### config.mk
export PLATFORM = asap7
export DESIGN_NAME = bnn_output_classifier
export DESIGN_NICKNAME = d
export VERILOG_FILES = /design/src/rtl/bnn_pkg.sv /design/src/rtl/bnn_xnor_popcount.sv /design/src/rtl/bnn_output_classifier.sv
export SDC_FILE = /design/constraint.sdc
export NUM_CORES = 1
export LEC_CHECK = 0
export BUFFER_PORTS_ARGS = -buffer_cell BUFx2_ASAP7_75t_R
export CAP_MARGIN = 20
export CORE_MARGIN = 0.75
export CORE_UTILIZATION = 50
export CORNER = BC
export CTS_CLUSTER_SIZE = 24
export DETAILED_ROUTE_END_ITERATION = 7
export PLACE_DENSITY = 0.71
export SYNTH_ARGS = -nofsm -noshare
export SYNTH_HDL_FRONTEND = slang
export SYNTH_SLANG_ARGS = --single-unit
export TNS_END_PERCENT = 10
### constraint.sdc
# times in ps, capacitances in fF
create_clock -name clk -period 1116 [get_ports clk]
set_input_delay 223.2 -clock clk [delete_from_list [all_inputs] [get_ports clk]]
set_output_delay 223.2 -clock clk [all_outputs]
set_load 10 [all_outputs]
### src/rtl/bnn_pkg.sv
// Shared BNN definitions: FSM state encoding and default layer dimensions.
package bnn_pkg;

    localparam int unsigned BNN_HID_W       = 4;
    localparam int unsigned BNN_NUM_CLASSES = 4;

    typedef enum logic [1:0] {
        IDLE,
        SCAN,
        DONE
    } bnn_state_t;

endpackage

### src/rtl/bnn_xnor_popcount.sv
// Combinational XNOR-popcount: counts the bit positions where the hidden vector matches the weight.
module bnn_xnor_popcount #(
    parameter int unsigned HID_W   = 4,
    parameter int unsigned SCORE_W = 3
) (
    input  logic [HID_W-1:0]   hid,
    input  logic [HID_W-1:0]   weight,
    output logic [SCORE_W-1:0] score
);

    always_comb begin
        score = '0;
        for (int unsigned i = 0; i < HID_W; i++) begin
            score = score + SCORE_W'(hid[i] ~^ weight[i]);
        end
    end

endmodule

### src/rtl/bnn_output_classifier.sv
// BNN output stage: iterative XNOR-popcount argmax over NUM_CLASSES loadable class weights.
// Define BNN_CLS_MARGIN_EN to build the second-best tracker and the out_margin port.
module bnn_output_classifier
    import bnn_pkg::*;
#(
    parameter int unsigned HID_W       = BNN_HID_W,
    parameter int unsigned NUM_CLASSES = BNN_NUM_CLASSES,
    parameter int unsigned CLS_W       = (NUM_CLASSES > 1) ? $clog2(NUM_CLASSES) : 1,
    parameter int unsigned SCORE_W     = $clog2(HID_W + 1)
) (
    input  logic               clk,
    input  logic               reset,
    input  logic               hid_valid,
    output logic               hid_ready,
    input  logic [HID_W-1:0]   hid_data,
    input  logic               wload_en,
    input  logic [HID_W-1:0]   wload_data,
    output logic               out_valid,
    input  logic               out_ready,
`ifdef BNN_CLS_MARGIN_EN
    output logic [SCORE_W-1:0] out_margin,
`endif
    output logic [CLS_W-1:0]   out_class,
    output logic [SCORE_W-1:0] out_score
);

    localparam logic [CLS_W-1:0] LAST = CLS_W'(NUM_CLASSES - 1);

    bnn_state_t         state, state_next;
    logic [HID_W-1:0]   weights [NUM_CLASSES];
    logic [CLS_W-1:0]   wptr, cnt, best_idx, idx_next;
    logic [HID_W-1:0]   hid_reg;
    logic [SCORE_W-1:0] score, best, best_next;
    logic               load, accept, last;

    bnn_xnor_popcount #(
        .HID_W   (HID_W),
        .SCORE_W (SCORE_W)
    ) u_popcount (
        .hid    (hid_reg),
        .weight (weights[cnt]),
        .score  (score)
    );

    assign out_valid = (state == DONE);

    always_comb begin
        state_next = state;
        hid_ready  = 1'b0;
        load       = 1'b0;
        accept     = 1'b0;
        last       = (cnt == LAST);
        case (state)
            IDLE: begin
                hid_ready = !wload_en;
                load      = wload_en;
                accept    = hid_valid && !wload_en;
                if (accept) state_next = SCAN;
            end
            SCAN:    if (last) state_next = DONE;
            DONE:    if (out_ready) state_next = IDLE;
            default: state_next = IDLE;
        endcase
    end

    // Class 0 seeds best unconditionally; later classes must strictly beat it.
    always_comb begin
        best_next = best;
        idx_next  = best_idx;
        if (cnt == '0 || score > best) begin
            best_next = score;
            idx_next  = cnt;
        end
    end

    always_ff @(posedge clk or posedge reset) begin
        if (reset) state <= IDLE;
        else       state <= state_next;
    end

    always_ff @(posedge clk or posedge reset) begin
        if (reset) begin
            wptr      <= '0;
            cnt       <= '0;
            hid_reg   <= '0;
            best      <= '0;
            best_idx  <= '0;
            out_class <= '0;
            out_score <= '0;
            for (int unsigned i = 0; i < NUM_CLASSES; i++) weights[i] <= '0;
        end else begin
            if (load) begin
                weights[wptr] <= wload_data;
                wptr          <= (wptr == LAST) ? '0 : wptr + CLS_W'(1);
            end
            if (accept) begin
                hid_reg  <= hid_data;
                cnt      <= '0;
                best     <= '0;
                best_idx <= '0;
            end
            if (state == SCAN) begin
                best     <= best_next;
                best_idx <= idx_next;
                cnt      <= last ? '0 : cnt + CLS_W'(1);
                // Result registers capture the final class too, so they hold through IDLE.
                if (last) begin
                    out_class <= idx_next;
                    out_score <= best_next;
                end
            end
        end
    end

`ifdef BNN_CLS_MARGIN_EN
    logic [SCORE_W-1:0] second, second_next;

    // A dethroned best becomes second; ties with best also land here.
    always_comb begin
        second_next = second;
        if (cnt == '0)               second_next = '0;
        else if (score > best)       second_next = best;
        else if (score > second)     second_next = score;
    end

    always_ff @(posedge clk or posedge reset) begin
        if (reset) begin
            second     <= '0;
            out_margin <= '0;
        end else begin
            if (accept) second <= '0;
            if (state == SCAN) begin
                second <= second_next;
                if (last) out_margin <= best_next - second_next;
            end
        end
    end
`endif

endmodule
==> results of run 1 <==
## cells in the mapped netlist
| library cell | n |
|---|---|
| DFFASRHQNx1 | 36 |
| NAND2x1 | 29 |
| INVx1 | 24 |
| OA21x2 | 22 |
| AO21x1 | 16 |
| AND2x2 | 8 |
| BUFx2 | 8 |
| OA211x2 | 5 |
| OAI21x1 | 5 |
| OR2x2 | 5 |
| OR3x1 | 5 |
| XNOR2x2 | 5 |
| AND3x1 | 4 |
| AO32x2 | 4 |
| NOR2x1 | 4 |
| XOR2x2 | 4 |
| AND4x1 | 3 |
| AO21x2 | 3 |
| AOI21x1 | 3 |
| OR4x1 | 3 |
| AOI211x1 | 2 |
| AOI22x1 | 2 |
| AND2x4 | 1 |
| AO211x2 | 1 |
| AO221x1 | 1 |
| BUFx6f | 1 |
| FAx1 | 1 |
| INVx3 | 1 |
| OA31x2 | 1 |
| OAI22x1 | 1 |
| TIEHIx1 | 1 |
## worst max path at each step
| stage | start | endpoint | slack [ps] | cells after the start |
|---|---|---|---|---|
| 3_5_place_dp | wload_en | hid_ready | 619 | 3 |
| 5_1_grt | wload_en | hid_ready | 617 | 3 |
| 3_3_place_gp | wload_en | hid_ready | 620 | 3 |
| 4_1_cts | wload_en | hid_ready | 619 | 3 |
| 2_1_floorplan | wload_en | hid_ready | 640 | 1 |
| 6_report | wload_en | hid_ready | 619 | 3 |
## layer usage
metal  part of all wire, %  track usage (%)  wire [microns]  up-vias
M7                       0                0               0        -
M4                     5.9            2.316              29       16
M1                       -                -               -      768
M3                      52            15.99             253       81
M6                       0                0               0        0
M5                     2.7            2.277              13        0
M2                      39            15.45             192     1079
## cells by family after synthesis
kind of cell | after synthesis | synth area share [%]
other | 1 | 0.1451
AOI/OAI and AO/OA | 66 | 24.48
buffers and inverters | 34 | 6.144
and+or+nand+nor | 62 | 18.48
adders and majority gates | 1 | 0.6773
xor gates and xnor gates | 9 | 4.790
DFF | 36 | 45.28
## critical path: cells and delay by family
family | cells | cell delay [ps]
buffers and inverters | 2 | 41
AND/OR/NAND/NOR | 1 | 8
## through the flow
| stage | util, % | instance area (sq um) | setup slack (ps) |
|---|---|---|---|
| 5_1_grt | 59.79 | 34.90 | 617.1 |
| 2_1_floorplan | - | 31.67 | 640.2 |
| 3_5_place_dp | 58.17 | 33.96 | 618.9 |
| 6_report | 59.79 | 34.90 | 618.6 |
| 3_3_place_gp | 58.17 | 33.96 | 619.5 |
| 4_1_cts | 59.34 | 34.64 | 618.8 |
## area by class of cell
cell class                      count  area (sq um)  share of cell area, %
Multi-Input combinational cell    138         14.59                  41.81
Sequential cell                    36         13.65                  39.10
Timing Repair Buffer               20         1.648                  4.720
Tap cell                           56         1.633                  4.678
Tie cell                           36         1.575                  4.511
Inverter                           25         1.123                  3.216
Clock buffer                        8        0.6853                  1.963
==> out/metrics.csv, run 1 <==
stage,metric,value,unit
timing,rsz0062_at_grt,false,
grt,grt_max_degree,37,
timing,fin_crit,497.4,ps
timing,fin_skew,3.354,ps
floorplanning,fp.dieH,9.263,microns
timing,setup_tns,0,ps
grt,grt_first_pass_wirelength,813,microns
min_path,min_from,out_score[1],
placed_design,dp_cells,310,
finish,fillers,337,
critical_path,critPathArrivalTime,274,ps
finish,areaGrowthSynthToFinish,15.82,%
synth,ys_ff_latch,36,
grt,grt-ovfl-total,0,
detailed_routing,ant_nets,0,
grt,grt_pass1_vias,1818,
synth,synth_largest_area_cell,DFFASRHQNx1,
synth,syn_area,30.14,sq um
critical_path,crit_path_start_kind,primary input,
floorplanning,start_util,51.62,%
placed_design,gp_congestion,0.5322,
detailed_routing,vias_per_cell,6.094,
finish,n_antenna_cell,0,
floorplanning,core_area,58.38,sq um
clocking,cts_buffers,5,
floorplanning,die_area,85.80,sq um
grt,groute.usage.overall,7.421,%
clocking,cts_sinks,36,
synth,ys_top_cells_by_area,"DFFASRHQNx1, NAND2x1, OA21x2, AO21x1, INVx1",
outcome,status,finished clean,
timing,slew_violations,0,
floorplanning,ios,20,
finish,largest_reg_flops,16,
synth,synth_area_per_cell,0.1442,sq um
critical_path,slowest_delay,27,ps
timing,holdWs,38.69,ps
timing,period_share,44.57,%
floorplanning,dieWidth,9.263,microns
critical_path,critical_path.slowest_cell,BUFx2,
timing,final_hold_viol_count,0,
timing,fmax,2011,MHz
synth,synth.distinct_cells,31,
clocking,cts_setup_buffers,0,
finish,drive_gt1_share,33.46,%
critical_path,setup.worst_path.end_class,primary output,
critical_path,cp.required,893,ps
clocking,clk_pin_slew,24,ps
min_path,min_path_type,reg -> reg,
detailed_routing,wl_per_cell,1.533,microns
clocking,cts_resized,0,
critical_path,crit_type,in -> out,
critical_path,rrSetupSlack,681,ps
critical_path,worstPathCellList,BUFx2 -> NOR2x1 -> BUFx2,
finish,nets,276,
clocking,htreeDepth,2,
clocking,clock_path_buffers,2,
finish,layout_common_cells,"DFFASRHQNx1, TIEHIx1, NAND2x1",
synth,yosysSeqAreaShare,45.28,%
synth,ys_warn_count,1,
timing,setup_viol,0,
placed_design,port_buffers,19,
detailed_routing,drt_iter0_drc,20,
placed_design,dp_hpwl,349.9,microns
critical_path,worst_r2r_path_depth,12,
critical_path,crit_fanout,4,
clocking,cts_tree,built,
min_path,min_path_cells,1,
finish,finalNonFillerCells,319,
timing,worst_pin_slew,111.0,ps
min_path,hold_end,out_score[1],
clocking,clockRootBuffer,BUFx2,
detailed_routing,drt_first_pass_iters,2,
critical_path,r2r-end,best[2],
critical_path,cp_common_cell,BUFx2,
detailed_routing,vias,1944,
clocking,clk_latency,38,ps
floorplanning,num_rows,28,
synth,synth_top_area_share,45.28,%
critical_path,r2r-start,cnt[0],
detailed_routing,post-route-drc-count,0,
synth,synth_cells,209,
flow_run,maxCapViolations,0,
timing,slew_headroom,65.32,%
detailed_routing,routed_wl,489,microns
clocking,holdBufCountCts,0,
Power of run 1 is not shown: default switching activity piles up to over one toggle a cycle in this logic, so the estimate is an artifact.
==> run 2: changes to the inputs <==
--- a/config.mk
+++ b/config.mk
@@ -12,7 +12,7 @@
 export CORNER = BC
 export CTS_CLUSTER_SIZE = 24
 export DETAILED_ROUTE_END_ITERATION = 7
-export PLACE_DENSITY = 0.71
+export PLACE_DENSITY = 0.73
 export SYNTH_ARGS = -nofsm -noshare
 export SYNTH_HDL_FRONTEND = slang
 export SYNTH_SLANG_ARGS = --single-unit
==> constraint.sdc (replaced) <==
# times in ps, capacitances in fF
create_clock -name clk -period 400 [get_ports clk]
set_input_delay 80 -clock clk [delete_from_list [all_inputs] [get_ports clk]]
set_output_delay 80 -clock clk [all_outputs]
set_load 10 [all_outputs]
==> run 2 against run 1 <==
Clock skew up 0.085 ps. Setup slack worse by 590 ps. Final cell count up 0.63%. Via count up 3.1%. Critical path type is now reg -> reg.
==> out/metrics.csv, run 2 (synthesized netlist as in run 1, its figures left out) <==
stage,metric,value,unit
timing,setup_tns,0,ps
detailed_routing,vias,2004,
floorplanning,ios,20,
timing,fmax,2697,MHz
critical_path,crit_fanout,9,
clocking,holdBufCountCts,0,
min_path,min_path_type,reg -> reg,
timing,setup_viol,0,
clocking,cts_setup_buffers,0,
finish,areaGrowthSynthToFinish,16.64,%
timing,fin_skew,3.439,ps
detailed_routing,drt_first_pass_iters,3,
grt,grt_pass1_vias,1871,
grt,groute.usage.overall,7.608,%
critical_path,critPathArrivalTime,395,ps
floorplanning,fp.dieH,9.263,microns
finish,drive_gt1_share,33.96,%
finish,multi_input_area,14.59,sq um
clocking,clockRootBuffer,BUFx2,
timing,final_hold_viol_count,0,
grt,top_usage_layer,M2,
clocking,cts_buffers,5,
detailed_routing,wl_m2,196,microns
finish,nets,279,
timing,slew_violations,0,
grt,use_m2,16.84,%
clocking,cts_sinks,36,
floorplanning,dieWidth,9.263,microns
outcome,status,finished clean,
clocking,cts_tree,built,
timing,rsz0062_at_grt,false,
detailed_routing,routed_wl,501,microns
detailed_routing,drt_iter0_drc,40,
grt,grt_first_pass_wirelength,841,microns
placed_design,port_buffers,19,
detailed_routing,ant_nets,0,
clocking,htreeDepth,2,
critical_path,setup.worst_path.end_class,flop,
finish,fillers,323,
timing,period_share,92.68,%
placed_design,gp_congestion,0.5547,
detailed_routing,wl_per_cell,1.561,microns
detailed_routing,wl_m4,29,microns
timing,fin_crit,370.7,ps
finish,n_antenna_cell,0,
grt,grt-ovfl-total,0,
finish,layout_common_cells,"DFFASRHQNx1, TIEHIx1, NAND2x1",
detailed_routing,wl_m3,263,microns
floorplanning,core_area,58.38,sq um
critical_path,crit_type,reg -> reg,
critical_path,crit_path_start_kind,flop,
timing,slew_headroom,64.14,%
detailed_routing,vias_per_cell,6.243,
detailed_routing,post-route-drc-count,0,
clocking,clk_latency,38,ps
finish,largest_reg_flops,16,
placed_design,dp_hpwl,370.7,microns
grt,use_m3,15.88,%
clocking,cts_resized,0,
clocking,clk_pin_slew,23,ps
finish,regArea,13.65,sq um
floorplanning,start_util,51.62,%
flow_run,maxCapViolations,0,
grt,grt.m4_usage,2.079,%
floorplanning,die_area,85.80,sq um
timing,worst_pin_slew,114.8,ps
floorplanning,num_rows,28,
critical_path,cp.required,424,ps
clocking,clock_path_buffers,2,
grt,grt_max_degree,37,
## run 2: metal layers
layer	vias to the layer above	share of wire [%]
M3	82	52
M7	-	0
M6	0	0
M1	773	-
M5	0	2.2
M4	16	5.8
M2	1133	39
## run 2: worst paths after layout
check | start | to | slack, ps | cells after the start
setup / recovery | cnt[0] | best_idx[1] | 29 | 13
hold / removal | out_score[0] | out_score[0] | 39 | 1
setup reg to reg | cnt[0] | best_idx[1] | 29 | 13
hold reg to reg | out_score[0] | out_score[0] | 39 | 1
max in group asynchronous | reset | best_idx[0] | 276 | 3
min in group asynchronous | reset | weights[5] | 65 | 2
## run 2: critical path, cell delays in order (launching register included)
cell and delay, ps:
DFFASRHQNx1 46, INVx1 23, OA211x2 37, AO21x1 17
XOR2x2 27, FAx1 38, BUFx3 19, OR3x1 14
AOI211x1 7, AO21x2 25, OR4x1 33, AOI22x1 24
AO21x2 22, AO32x2 22
## run 2: layout make-up
class,instances,area share [%]
inverters,25,3.194
flip-flops and latches,36,38.82
repair buffers,23,5.433
multi-input cells,138,41.52
tie cells,36,4.479
well taps,56,4.645
clock buffers,7,1.908
## run 2: per-stage QoR
step | utilization [%] | instance area [sq um] | worst slack [ps] | hold slack [ps] | cells
detailed placement | 58.62 | 34.22 | 35.79 | 38.41 | 313
global placement | 58.62 | 34.22 | 41.72 | 38.45 | 313
CTS | 59.77 | 34.89 | 31.10 | 38.44 | 320
floorplan | - | 31.67 | 25.46 | 37.23 | 244
global route | 60.21 | 35.15 | 15.03 | 39.39 | 321
finish | 60.21 | 35.15 | 29.27 | 38.51 | 321
Power of run 2 is left out for the same reason.
==> run 3: changes to the inputs <==
--- a/config.mk
+++ b/config.mk
@@ -12,7 +12,7 @@
 export CORNER = BC
 export CTS_CLUSTER_SIZE = 24
 export DETAILED_ROUTE_END_ITERATION = 7
-export PLACE_DENSITY = 0.73
+export PLACE_DENSITY = 0.81
 export SYNTH_ARGS = -nofsm -noshare
 export SYNTH_HDL_FRONTEND = slang
 export SYNTH_SLANG_ARGS = --single-unit
==> constraint.sdc (replaced) <==
# times in ps, capacitances in fF
create_clock -name clk -period 460 [get_ports clk]
set_input_delay 92 -clock clk [delete_from_list [all_inputs] [get_ports clk]]
set_output_delay 92 -clock clk [all_outputs]
set_load 10 [all_outputs]
==> run 3 against run 2 <==
Sequential cell count is the same. Via count grew 0.50%. Core utilization shrank 0.37 points. Global-route usage is essentially flat. Critical path depth shrank 1. Non-clock buffer count shrank 2. Die area is the same. Count of clock-buffer cells in the layout shrank 1. Hold slack gained 0.24 ps. Final cell count shrank 0.62%. Largest cell class unchanged.
==> out/metrics.csv, run 3 (synthesized netlist as in run 1, its figures left out) <==
stage,metric,value,unit
detailed_routing,routed_wl,493,microns
clocking,clock_path_buffers,2,
detailed_routing,drt_iter0_drc,8,
timing,slew_headroom,57.47,%
critical_path,r2r-end,best_idx[0],
grt,use_m2,17.13,%
critical_path,worst_r2r_path_depth,12,
timing,setup_tns,0,ps
timing,period_share,87.45,%
critical_path,critical_path.slowest_cell,DFFASRHQNx1,
min_path,min_from,out_score[0],
critical_path,crit_path_start_kind,flop,
critical_path,r2r-start,cnt[1],
min_path,hold_end,out_score[0],
timing,worst_pin_slew,136.1,ps
grt,use_m3,15.73,%
floorplanning,dieWidth,9.263,microns
detailed_routing,vias,2014,
clocking,cts_buffers,5,
floorplanning,start_util,51.62,%
grt,grt_max_degree,37,
placed_design,gp_congestion,0.5725,
timing,fin_skew,3.647,ps
critical_path,cp.required,485,ps
min_path,min_path_cells,1,
finish,n_antenna_cell,0,
clocking,cts_setup_buffers,0,
critical_path,crit_family,compound AO/OA/AOI/OAI gates,
clocking,clk_latency,38,ps
critical_path,critPathArrivalTime,427,ps
detailed_routing,vias_per_cell,6.313,
critical_path,rrSetupSlack,58,ps
critical_path,slowest_delay,85,ps
grt,top_usage_layer,M2,
clocking,holdBufCountCts,0,
clocking,clockRootBuffer,BUFx2,
finish,largest_reg_flops,16,
critical_path,setup.worst_path.end_class,flop,
detailed_routing,drt_first_pass_iters,2,
finish,areaGrowthSynthToFinish,15.92,%
floorplanning,fp.dieH,9.263,microns
timing,rsz0062_at_grt,false,
critical_path,worstPathCellList,INVx3 -> OAI21x1 -> AO21x1 -> XOR2x2 -> FAx1 -> INVx1 -> AND3x1 -> AO21x2 -> OR4x1 -> AOI22x1 -> AO21x2 -> AO32x2,
clocking,cts_tree,built,
grt,grt_pass1_vias,1864,
finish,nets,277,
min_path,min_path_type,reg -> reg,
floorplanning,die_area,85.80,sq um
clocking,clk_pin_slew,26,ps
finish,layout_common_cells,"DFFASRHQNx1, TIEHIx1, NAND2x1",
grt,groute.usage.overall,7.615,%
outcome,status,finished clean,
clocking,cts_resized,0,
timing,fmax,2486,MHz
floorplanning,ios,20,
grt,grt_first_pass_wirelength,853,microns
placed_design,port_buffers,19,
critical_path,cp.buffers_inverters,2,
timing,fin_crit,402.3,ps
timing,setup_viol,0,
grt,grt.m4_usage,2.316,%
timing,final_hold_viol_count,0,
critical_path,crit_fanout,16,
detailed_routing,ant_nets,0,
placed_design,dp_hpwl,373,microns
detailed_routing,post-route-drc-count,0,
grt,grt-ovfl-total,0,
flow_run,maxCapViolations,0,
timing,slew_violations,0,
floorplanning,core_area,58.38,sq um
critical_path,cp_common_cell,AO21x2,
timing,fin_ws,57.75,ps
finish,drive_gt1_share,33.46,%
critical_path,crit_type,reg -> reg,
detailed_routing,wl_per_cell,1.545,microns
placed_design,dpl_worst_slack,63.65,ps
floorplanning,num_rows,28,
clocking,cts_sinks,36,
clocking,htreeDepth,2,
[run 3: cell count changes in the layout (fill, tap and decap cells not counted)]
| cell | before | now |
|---|---|---|
| BUFx10 | 0 | 1 |
| INVx4 | 0 | 1 |
| BUFx12f | 1 | 0 |
| BUFx2 | 25 | 24 |
| BUFx3 | 3 | 1 |
[run 3: worst reg2reg max path, stage delays in order (launching register included)]
cell         delay, ps
DFFASRHQNx1         85
INVx3               25
OAI21x1             15
AO21x1              17
XOR2x2              26
FAx1                58
INVx1               21
AND3x1              18
AO21x2              21
OR4x1               33
AOI22x1             24
AO21x2              23
AO32x2              22
[run 3: per-layer routing]
| metal | vias up | wire [microns] |
|---|---|---|
| M1 | 769 | - |
| M2 | 1144 | 198 |
| M3 | 84 | 252 |
| M4 | 17 | 31 |
| M5 | 0 | 12 |
| M6 | 0 | 0 |
| M7 | - | 0 |
[run 3: worst max-delay path by stage]
stage,start,end,slack [ps],cells after the start
2_1_floorplan,cnt[1],best[2],85,14
3_3_place_gp,cnt[1],best_idx[1],70,12
3_5_place_dp,cnt[1],best[0],64,12
4_1_cts,cnt[1],best_idx[0],59,12
5_1_grt,cnt[1],best_idx[0],42,12
6_report,cnt[1],best_idx[0],58,12
[run 3: cell type report]
type                            count  area, sq um
Fill cell                         315        23.44
Multi-Input combinational cell    138        14.59
Sequential cell                    36        13.65
Timing Repair Buffer               21        1.677
Tap cell                           56        1.633
Tie cell                           36        1.575
Inverter                           25        1.123
Clock buffer                        6       0.5978
Clock inverter                      1      0.08748
[run 3: through the flow]
stage / hold slack [ps] / area, sq um / util, % / std cells
finish: 38.75 / 34.93 / 59.84 / 319
global route: 40.00 / 34.93 / 59.84 / 319
CTS: 38.98 / 34.73 / 59.49 / 318
detailed placement: 38.98 / 34.04 / 58.32 / 311
global placement: 38.39 / 34.04 / 58.32 / 311
floorplan: 37.23 / 31.67 / - / 244
Power of run 3 is left out for the same reason.
